`src/rtl/fetch_unit.sv`:
```
// rtl/fetch_unit.sv - instruction fetch stage: owns the PC and runs the imem request/response handshake
module fetch_unit #(
   parameter logic [31:0] RESET_PC  = 32'h0000_0000,
   parameter int          TIMEOUT   = 16,
   parameter logic [31:0] NOP_INSTR = 32'h0000_0013
) (
   input  logic        clk,
   input  logic        rst,
   input  logic [2:0]  state,
   input  logic        pc_update,
   input  logic        branch_taken,
   input  logic [31:0] branch_target,
   output logic        imem_req,
   output logic [31:0] imem_addr,
   input  logic        imem_ready,
   input  logic        imem_valid,
   input  logic [31:0] imem_rdata,
   output logic [31:0] instr_raw,
   output logic [31:0] pc,
   output logic        fetch_done,
   output logic        fetch_err,
   output logic        busy
);

   typedef enum logic [1:0] {IDLE, REQ, WAIT, DONE} fsm_t;

   localparam logic [2:0] ST_FETCH = 3'd0;
   localparam logic [2:0] ST_WRITE = 3'd4;
   localparam logic [7:0] CNT_LAST = 8'(TIMEOUT - 1);

   fsm_t       fsm;
   logic [7:0] cnt;
   // Set whenever the core is outside FETCH; allows one fetch per FETCH visit.
   logic       armed;

   always_ff @(posedge clk or negedge rst) begin
      if (!rst) begin
         fsm        <= IDLE;
         cnt        <= 8'd0;
         armed      <= 1'b1;
         pc         <= RESET_PC;
         instr_raw  <= NOP_INSTR;
         imem_req   <= 1'b0;
         imem_addr  <= RESET_PC;
         fetch_done <= 1'b0;
         fetch_err  <= 1'b0;
         busy       <= 1'b0;
      end else begin
         fetch_done <= 1'b0;
         if (state != ST_FETCH)
            armed <= 1'b1;

         // PC commit is independent of the FSM; imem_addr keeps its own copy.
         if (pc_update && state == ST_WRITE) begin
            if (branch_taken) begin
               pc <= {branch_target[31:2], 2'b00};
               if (branch_target[1:0] != 2'b00)
                  fetch_err <= 1'b1;
            end else begin
               pc <= pc + 32'd4;
            end
         end

         case (fsm)
            IDLE: begin
               if (state == ST_FETCH && armed) begin
                  fsm       <= REQ;
                  imem_req  <= 1'b1;
                  imem_addr <= pc;
                  busy      <= 1'b1;
                  armed     <= 1'b0;
               end
            end
            REQ: begin
               if (imem_ready) begin
                  imem_req <= 1'b0;
                  cnt      <= 8'd0;
                  if (imem_valid) begin
                     instr_raw  <= imem_rdata;
                     fetch_done <= 1'b1;
                     fsm        <= DONE;
                  end else begin
                     fsm <= WAIT;
                  end
               end
            end
            WAIT: begin
               if (imem_valid) begin
                  instr_raw  <= imem_rdata;
                  fetch_done <= 1'b1;
                  fsm        <= DONE;
               end else if (cnt == CNT_LAST) begin
                  instr_raw  <= NOP_INSTR;
                  fetch_err  <= 1'b1;
                  fetch_done <= 1'b1;
                  fsm        <= DONE;
               end else begin
                  cnt <= cnt + 8'd1;
               end
            end
            DONE: begin
               fsm  <= IDLE;
               busy <= 1'b0;
            end
         endcase
      end
   end

endmodule

```
`config.mk`:
```
export PLATFORM = ihp-sg13g2
export DESIGN_NAME = fetch_unit
export DESIGN_NICKNAME = d
export VERILOG_FILES = /design/src/rtl/fetch_unit.sv
export SDC_FILE = /design/constraint.sdc
export NUM_CORES = 1
export LEC_CHECK = 0
export BUFFER_PORTS_ARGS = -buffer_cell sg13g2_buf_2
export CORE_MARGIN = 24
export CORE_UTILIZATION = 57
export DETAILED_ROUTE_END_ITERATION = 8
export PLACE_DENSITY = 0.88
export SLEW_MARGIN = 20
export SYNTH_ARGS = -nofsm -noshare
export SYNTH_HDL_FRONTEND = slang
export SYNTH_SLANG_ARGS = --single-unit
```
`constraint.sdc`:
```
create_clock -name clk -period 3 [get_ports clk]
set_input_delay 0.3 -clock clk [delete_from_list [all_inputs] [get_ports clk]]
set_output_delay 0.3 -clock clk [all_outputs]
set_load 0.005 [all_outputs]
```
==> impl_metrics.tcl, run 1 <==
set metrics [dict create \
    status "finished, violations left" \
    violations "max-fanout violations" \
    track_usage_pct 9.392 \
    required_ps 3210 \
    ctsResizeCount 0 \
    critPathArrivalTime_ps 2010 \
    period_share_pct 59.97 \
    slew_headroom_pct 83.69 \
    viasPerCell 6.290 \
    fin_area_mm2 0.01146 \
    rows 33 \
    overflow 0 \
    root_buffer "buf_4" \
    pin_count 173 \
    yosysTopAreaCellShare_pct 54.93 \
    dr.pass1.iters 4 \
    crit_path_start_kind "flop" \
    cts_buffers 17 \
    yosys_warnings 1 \
    end_kind "flop" \
    layout-drive-gt1-share_pct 26.73 \
    period_needed_ps 1799 \
    die_h_um 177.4 \
    clockBufferDepth 2 \
    synth.area.mux_share_pct 11.26 \
    hold_violations 0 \
    detail_route.wirelength.metal2_um 11330 \
    yosys.cell_types.count 32 \
    min_from "state[0]" \
    reg2reg_from "cnt[4]" \
    finalSetupViolCount 0 \
    final_common_cell "buf_2" \
    wl_per_cell_um 31.31 \
    drv_cap 0 \
    yosys.area.top_type "dfrbpq_1" \
    grt_pass1_vias 4522 \
    vias 4447 \
    n_antenna_cell 0 \
    synth_seq_area_share_pct 54.93 \
    synth_compound_area_share_pct 9.844 \
    synth_xor_area_share_pct 0.7605 \
    p_leak_uw 0.3744 \
    htreeDepth 4 \
    topRoutingLayerUsed "Metal4" \
    nWellTaps 0 \
    nets 777 \
    hold_class "input port to flop" \
    tightest_slew_ps 409.1 \
    worst-r2r-setup-slack_ps 1200 \
    clk_pin_slew_ps 40 \
    tritoncts "done" \
    syn_area_mm2 0.009544 \
    finalSetupTns_ps 0 \
    ys_ff_latch 107 \
    fillers 706 \
    rsz0062_at_grt "no" \
    grt_first_pass_wirelength_um 33020 \
    coreArea_mm2 0.01611 \
    metal3_length_um 10120 \
    powerDensity_mw_per_mm2 394.4 \
    vdd_drop_max_mv 3.261 \
    gp_congestion 0.6071 \
    clk-insertion-delay-late_ps 330 \
    synth_area_leaders "dfrbpq_1 55%, mux2_1 11%, o21ai_1 4.4%" \
    drc 0 \
    postRouteAntennaNets 0 \
    clock-skew-final_ps 5.721 \
    synth_area_per_cell_um2 18.86 \
    area_growth_pct 20.04 \
    post-dp-hpwl_um 17980 \
    port_buffers 168 \
    dr_wl_metal4_um 688 \
    drtIter0Drc 418 \
    initial_core_util_pct 59.25 \
    cts.sinks 107 \
    die_w_um 177.4 \
    antenna_found_initial 0 \
    synthCells 506 \
    postCtsSetupBuffers 0 \
    ctsHoldBuffers 0 \
    hold-worst-slack_ps 111.6 \
    slew_violations 0 \
    synth_simple_gate_area_share_pct 17.40 \
    final_cell_mix "168 x buf_2, 107 x dfrbpq_1, 57 x mux2_1, 57 x buf_1, 46 x o21ai_1" \
    drv_fanout 1 \
    routed_wirelength_um 22140 \
    critPathMaxFanout 8 \
    synth_comb_area_leader "simple AND/OR/NAND/NOR gates" \
    max_freq_ghz 0.5559 \
    path_class "flop to flop" \
    grt_max_degree 17 \
    die-area_mm2 0.03147 \
    postPlaceCellArea_mm2 0.01104 \
    crit_path_start "cnt[4]" \
]
==> routing by layer <==
layer / GRT usage (%) / up-vias
Metal5: 0 / -
Metal4: 0.2161 / 0
Metal3: 15.08 / 122
Metal2: 23.18 / 2072
Metal1: - / 2253
==> cells by family (layout without fill, tap and decap cells) <==
family,count (synthesis),after routing
simple gates,177,177
flops,107,107
mux,59,59
xor+xnor,5,5
buf+inv,64,262
compound gates,93,93
other cells,1,4
==> cell usage after synthesis, drive strengths merged <==
library cell / count
dfrbpq: 107
and4: 5
a21o: 6
xnor2: 1
nand4: 15
or2: 2
nand2b: 6
nor3: 7
nand3b: 9
xor2: 4
a21oi: 20
and3: 8
a22oi: 11
buf: 49
nor2: 32
mux2: 59
and2: 7
o21ai: 46
or4: 2
a221oi: 10
nor2b: 37
inv: 15
nor4: 7
tielo: 1
nand3: 18
nand2: 22
==> where the power goes <==
group | total (µW) | internal, µW | switching (µW)
Sequential | 2760 | 2560 | 203
Combinational | 1010 | 564 | 445
Clock | 749 | 407 | 342
==> worst max-delay path, cell delays in order, from the launching register on <==
cell	delay, ps
dfrbpq_1	210
nor4_1	190
nand3_1	310
a21oi_1	140
a21oi_1	170
buf_1	230
buf_1	230
mux2_1	190
==> flip-flops by register name, indices dropped and copies added (netlist names), 2 cells and up <==
register and flops:
cnt 8, fsm 2, imem_addr 30, instr_raw 32
pc 30
==> metrics by stage <==
stage               power (µW)  std cells  setup WS (ps)  utilization [%]
floorplan                 3225        509           1606                -
global placement          3741        685           1368            68.53
finish                    4518        707           1201            71.13
detailed placement        3786        685           1284            68.53
CTS                       4533        707           1247            71.13
global route              4711        707           1045            71.13
==> area by class of cell <==
cell class	instances	area, µm²	share of cell area [%]
repair buffers	225	1938	16.91
flip-flops and latches	107	5242	45.76
multi-input cells	334	3747	32.71
clock buffers	17	391.9	3.421
clock inverters	5	27.22	0.2376
tie cells	4	29.03	0.2534
inverters	15	81.65	0.7127
==> worst paths after layout <==
kind / endpoint / cells after the start
max: instr_raw[14] / 7
min: armed / 2
max reg2reg: instr_raw[14] / 7
min reg2reg: imem_addr[15] / 2
max in group asynchronous: imem_addr[20] / 4
min in group asynchronous: pc[7] / 1
Power figures use the tool's default switching activity.
==> inputs of run 2 (changes only) <==
--- a/config.mk
+++ b/config.mk
@@ -5,11 +5,12 @@
 export SDC_FILE = /design/constraint.sdc
 export NUM_CORES = 1
 export LEC_CHECK = 0
+export ABC_AREA = 1
 export BUFFER_PORTS_ARGS = -buffer_cell sg13g2_buf_2
 export CORE_MARGIN = 24
-export CORE_UTILIZATION = 57
+export CORE_UTILIZATION = 52
 export DETAILED_ROUTE_END_ITERATION = 8
-export PLACE_DENSITY = 0.88
+export PLACE_DENSITY = 0.82
 export SLEW_MARGIN = 20
 export SYNTH_ARGS = -nofsm -noshare
 export SYNTH_HDL_FRONTEND = slang
==> constraint.sdc (replaced) <==
create_clock -name clk -period 1.8 [get_ports clk]
set_input_delay 0.18 -clock clk [delete_from_list [all_inputs] [get_ports clk]]
set_output_delay 0.18 -clock clk [all_outputs]
set_load 0.005 [all_outputs]
==> impl_metrics.tcl, run 2 <==
set metrics [dict create \
    hold_violations 0 \
    worstHoldPathCells 3 \
    period_needed_ps 2136 \
    track_usage_pct 9.674 \
    top_register "instr_raw" \
    setup_ws_ps -335.7 \
    viasPerCell 5.750 \
    grt_pass1_vias 4921 \
    yosys.area.top_type "dfrbpq_1" \
    grt_util_metal3_pct 14.93 \
    synth_area_leaders "dfrbpq_1 59%, o21ai_1 8.0%, nand2_1 6.4%" \
    clkPwrFrac_pct 16.3 \
    cts_buffers 17 \
    intPower_uw 6106 \
    crit_buf_inv 1 \
    clockBufferDepth 2 \
    end_kind "flop" \
    yosys.cell_types.count 25 \
    initial_core_util_pct 54.60 \
    finalSetupViolCount 17 \
    dr.pass1.iters 4 \
    worstPathCellList "nand2_2, nor3_2, nand4_1, buf_1, nor3_2, nand4_1, nor3_2, nand4_1, nor3_2, nand3_1, nor3_2, nand3_1, nor3_2, nand2_2, nand2_2, nand3_1, nand2_1, nand2_2" \
    powerDensity_mw_per_mm2 693.1 \
    vdd_drop_max_mv 8.222 \
    tightest_slew_ps 331.7 \
    share_seq_of_total_power_pct 57.1 \
    reg_top3 "instr_raw (32), imem_addr (30), pc (30)" \
    fillers 688 \
    yosysTopAreaCellShare_pct 59.17 \
    worst-r2r-setup-slack_ps -340 \
    p_switching_uw 2148 \
    slew_headroom_pct 86.77 \
    hold-worst-slack_ps 20.51 \
    yosys_warnings 1 \
    dp_slack_ps -267.6 \
    die_h_um 178.5 \
    ys_ff_latch 107 \
    drv_fanout 1 \
    finalSetupTns_ps -3908 \
    required_ps 2030 \
    nWellTaps 0 \
    overflow 0 \
    post-dp-hpwl_um 17620 \
    clock-skew-final_ps 8.195 \
    n_antenna_cell 0 \
    final_cell_mix "183 x buf_2, 122 x buf_1, 104 x dfrbpq_1" \
    whs_endpoint "instr_raw[10]" \
    area_growth_pct 34.43 \
    grt_max_degree 17 \
    status "finished, violations left" \
    nets 928 \
    pin_count 173 \
    grt_first_pass_wirelength_um 34520 \
    synth.most_common_cell "dfrbpq_1" \
    rsz0062_at_grt "yes" \
    tritoncts "done" \
    die-area_mm2 0.03187 \
    violations "max-fanout violations, negative setup slack" \
    clk_pin_slew_ps 40 \
    drc 0 \
    antenna_found_initial 0 \
    vias 4991 \
    swShare_pct 26.02 \
    critPathMaxFanout 3 \
    wl_per_cell_um 26.81 \
    p_comb_share_pct 26.6 \
    cts.sinks 107 \
    routed_wirelength_um 23270 \
    slew_violations 0 \
    largest_reg_flops 32 \
    hold_class "input port to flop" \
    crit_path_start_kind "flop" \
    max_freq_ghz 0.4682 \
    period_share_pct 118.7 \
    slowest_delay_ps 190 \
    synthCells 553 \
    r2r.worst_path.cells 18 \
    layout-drive-gt1-share_pct 26.50 \
    clk-insertion-delay-late_ps 340 \
    final_core_util_pct 73.40 \
    gp_congestion 0.5637 \
    syn_area_mm2 0.008860 \
    critPathArrivalTime_ps 2360 \
    final_common_cell "buf_2" \
    fin_total_pwr_uw 8254 \
    synth_area_per_cell_um2 16.02 \
    reg2reg_from "pc[3]" \
    port_buffers 168 \
    die_w_um 178.5 \
    cp_top_family "simple AND/OR/NAND/NOR gates" \
    grt.metal2_usage_pct 24.76 \
    grt.metal4_usage_pct 0.1285 \
    synth_seq_area_share_pct 59.17 \
    path_common_cell "nor3_2" \
    synth_common_cells "107 x dfrbpq_1, 88 x inv_1, 78 x nand2_1, 78 x o21ai_1, 52 x nand3_1" \
    min_from "imem_rdata[10]" \
    root_buffer "buf_4" \
    postRouteAntennaNets 0 \
    slowest_stage "dfrbpq_2" \
    synth_ff_type "dfrbpq_1" \
    htreeDepth 4 \
    reg2reg_to "pc[31]" \
    coreArea_mm2 0.01623 \
    drtIter0Drc 347 \
    regArea_mm2 0.005247 \
    drv_cap 0 \
    path_class "flop to flop" \
    p_leak_uw 0.3609 \
    rows 33 \
    busiest_layer "Metal2" \
    multi_input_area_mm2 0.002914 \
]
-- run 2: cell types whose count changed after synthesis, moves of 7 or more --
cell | previous run | this run
inv_1 | 15 | 88
nand2_1 | 22 | 78
mux2_1 | 57 | 2
nand3_1 | 18 | 52
nor2b_1 | 37 | 5
o21ai_1 | 46 | 78
a22oi_1 | 11 | 23
nand4_1 | 15 | 3
buf_1 | 37 | 27
and3_1 | 8 | 0
a21oi_1 | 20 | 13
a221oi_1 | 10 | 3
-- run 2: cell families after synthesis --
family / after synthesis / synth area share, %
AND/OR/NAND/NOR: 206 / 19.50
buffers and inverters: 120 / 8.213
AO/OA/AOI/OAI: 117 / 12.63
flip-flops: 107 / 59.17
multiplexers: 2 / 0.4096
other: 1 / 0.08192
-- run 2: what timing repair did --
item,4_1_cts,5_1_grt
setup buffers,40,5
endpoints found under the hold margin,6,9
endpoints found under the setup margin,7,19
hold buffers,6,9
pin swaps,0,4
gates resized for setup,8,17
-- run 2: area by class of cell --
| type | count | area share, % |
|---|---|---|
| Clock buffer | 27 | 3.900 |
| Clock inverter | 5 | 0.2285 |
| Inverter | 90 | 4.281 |
| Multi-Input combinational cell | 325 | 24.47 |
| Sequential cell | 107 | 44.06 |
| Tie cell | 4 | 0.2438 |
| Timing Repair Buffer | 310 | 22.82 |
-- run 2: stage by stage --
step | cell area, µm² | instances
after detailed placement | 10820 | 781
after global placement | 10820 | 781
after global routing | 11910 | 868
final | 11910 | 868
after CTS | 11720 | 859
after floorplan | 8887 | 556
-- run 2: how the worst max path moves through the flow --
stage           from      to  slack [ps]  cells past startpoint
2_1_floorplan  pc[2]  pc[31]        -460                     17
3_3_place_gp   pc[3]  pc[31]        -230                     17
3_5_place_dp   pc[5]  pc[31]        -270                     17
4_1_cts        pc[3]  pc[31]        -270                     17
5_1_grt        pc[3]  pc[31]        -550                     18
6_report       pc[3]  pc[31]        -340                     18
-- run 2: power by group through the flow --
stage	sequential, µW	combinational [µW]	clock (µW)
after CTS	4700	2180	1360
after global routing	4780	2440	1460
final	4710	2190	1350
after global placement	4700	2060	0
after floorplan	4710	958	0
after detailed placement	4740	2130	0
-- run 2: layer usage --
layer,vias up,wire length (µm)
Metal5,-,0
Metal4,0,1045
Metal2,2297,11700
Metal3,180,10530
Metal1,2514,-
-- run 2: worst register-to-register path: cells and delay by family, from the launching register on --
family | cells | stage delay [ps]
and+or+nand+nor | 17 | 1730
DFF | 1 | 190
buffers and inverters | 1 | 100
==> inputs of run 3 (changes only) <==
--- a/config.mk
+++ b/config.mk
@@ -7,10 +7,13 @@
 export LEC_CHECK = 0
 export ABC_AREA = 1
 export BUFFER_PORTS_ARGS = -buffer_cell sg13g2_buf_2
+export CAP_MARGIN = 0
+export CELL_PAD_IN_SITES_DETAIL_PLACEMENT = 0
+export CELL_PAD_IN_SITES_GLOBAL_PLACEMENT = 1
 export CORE_MARGIN = 24
-export CORE_UTILIZATION = 52
+export CORE_UTILIZATION = 40
 export DETAILED_ROUTE_END_ITERATION = 8
-export PLACE_DENSITY = 0.82
+export PLACE_DENSITY_LB_ADDON = 0.1
 export SLEW_MARGIN = 20
 export SYNTH_ARGS = -nofsm -noshare
 export SYNTH_HDL_FRONTEND = slang
==> impl_metrics.tcl, run 3 (synthesis gave the netlist of run 2 again) <==
set metrics [dict create \
    status "finished, violations left" \
    violations "max-fanout violations, negative setup slack" \
    setup_ws_ps -342.0 \
    clock-skew-final_ps 3.308 \
    slew_violations 0 \
    top_register "instr_raw" \
    ctsHoldBuffers 0 \
    required_ps 1980 \
    slowest_stage "dfrbpq_2" \
    fin_total_pwr_uw 9000 \
    drv_cap 0 \
    routed_wirelength_um 22190 \
    pin_count 173 \
    area_growth_pct 34.71 \
    initial_core_util_pct 41.45 \
    vias 4554 \
    fillers 1215 \
    end_kind "flop" \
    intPower_uw 6805 \
    overflow 0 \
    crit_path_start_kind "flop" \
    p_leak_uw 0.6639 \
    nWellTaps 0 \
    rsz0062_at_grt "yes" \
    tritoncts "done" \
    viasPerCell 5.441 \
    slew_headroom_pct 89.29 \
    wl_per_cell_um 26.51 \
    antenna_found_initial 0 \
    die-area_mm2 0.03874 \
    clkPwrFrac_pct 23.4 \
    postPlaceCellArea_mm2 0.01086 \
    p_switching_uw 2195 \
    clk-insertion-delay-late_ps 300 \
    metal3_length_um 10110 \
    max_freq_ghz 0.4668 \
    finalSetupViolCount 10 \
    drtIter0Drc 223 \
    grt_pass1_vias 4839 \
    dp.cells 783 \
    fin_area_mm2 0.01194 \
    cts_buffers 17 \
    hold_class "input port to flop" \
    dr.pass1.iters 4 \
    tightest_slew_ps 268.6 \
    drc 0 \
    drv_fanout 1 \
    nets 897 \
    cts.sinks 107 \
    port_buffers 168 \
    rows 38 \
    root_buffer "buf_8" \
    final_common_cell "buf_2" \
    period_needed_ps 2142 \
    grt_first_pass_wirelength_um 33560 \
    p_comb_share_pct 24.3 \
    largest_reg_flops 32 \
    clockBufferDepth 2 \
    postRouteAntennaNets 0 \
    powerDensity_mw_per_mm2 754.1 \
    coreArea_mm2 0.02137 \
    post-dp-hpwl_um 17800 \
    die_w_um 196.8 \
    path_class "flop to flop" \
    final_cells 837 \
    dr_wl_metal4_um 384 \
    share_seq_of_total_power_pct 52.3 \
    final_core_util_pct 55.84 \
    die_h_um 196.8 \
    finalSetupTns_ps -2093 \
    final_cell_mix "178 x buf_2, 107 x buf_1, 103 x dfrbpq_1" \
    hold_violations 0 \
    n_antenna_cell 0 \
    layout-drive-gt1-share_pct 26.88 \
    htreeDepth 4 \
    period_share_pct 119.0 \
    gp_congestion 0.5700 \
    clk_pin_slew_ps 30 \
    vdd_drop_max_mv 7.617 \
    slowest_delay_ps 190 \
    swShare_pct 24.39 \
    detail_route.wirelength.metal2_um 11690 \
    worstPathCellList "nand2_2, nor3_2, nand4_1, nor3_2, nand4_1, nor3_2, nand4_1, buf_4, nor3_2, nand3_1, nor3_2, nand3_1, nor3_2, buf_1, inv_2, buf_1, nand3_1, nand2_1" \
    grt_max_degree 17 \
    reg_top3 "instr_raw (32), imem_addr (30), pc (30)" \
    track_usage_pct 7.714 \
    critPathMaxFanout 3 \
    path_common_cell "nor3_2" \
    critPathArrivalTime_ps 2320 \
]
[run 3: path summary, 6_finish.rpt]
path	from	to	slack, ps	cells past startpoint
worst max-delay path	pc[3]	pc[29]	-340	18
worst min-delay path	imem_rdata[30]	instr_raw[30]	50	3
worst max register to register	pc[3]	pc[29]	-340	18
worst min register to register	imem_addr[16]	imem_addr[16]	290	2
max in group asynchronous	rst	instr_raw[8]	1100	3
min in group asynchronous	rst	imem_addr[31]	130	1
[run 3: worst max-delay path, delay by kind of cell (launching register included)]
| kind | cells | cell delay, ps |
|---|---|---|
| AND/OR/NAND/NOR | 14 | 1520 |
| buffers and inverters | 4 | 320 |
| flip-flops | 1 | 190 |
[run 3: per-layer routing]
layer,up-vias,share of wire (%),GRT usage [%]
Metal4,0,1.7,0.1822
Metal3,62,46,12.55
Metal1,2455,-,-
Metal2,2037,53,18.80
Metal5,-,0,0
[run 3: layout make-up]
cell class,count,area [µm²],share of cell area [%]
inverter,90,502.6,4.211
clock inverter,5,27.22,0.2280
sequential,107,5249,43.98
tie,4,29.03,0.2432
clock buffer,27,821.9,6.887
timing repair buffer,279,2404,20.14
multi-input combinational,325,2901,24.31
[run 3: power by group through the flow]
| stage | combinational (µW) | sequential, µW | clock [µW] |
|---|---|---|---|
| 6_report | 2180 | 4710 | 2110 |
| 5_1_grt | 2470 | 4780 | 2240 |
| 3_3_place_gp | 2110 | 4720 | 0 |
| 2_1_floorplan | 958 | 4710 | 0 |
| 3_5_place_dp | 2140 | 4740 | 0 |
| 4_1_cts | 2200 | 4710 | 2150 |
[run 3: metrics by stage]
step | hold slack [ps] | setup slack, ps
after floorplan | 275.9 | -457.4
after global placement | 278.3 | -311.9
after detailed placement | 281.2 | -330.6
after CTS | 32.91 | -336.8
after global routing | 34.75 | -569.3
final | 53.86 | -342.0
[run 3: repair_timing]
item	in CTS	in global routing
pin swaps	2	6
resized for setup	2	17
setup buffers	23	5
setup endpoints to repair	8	14
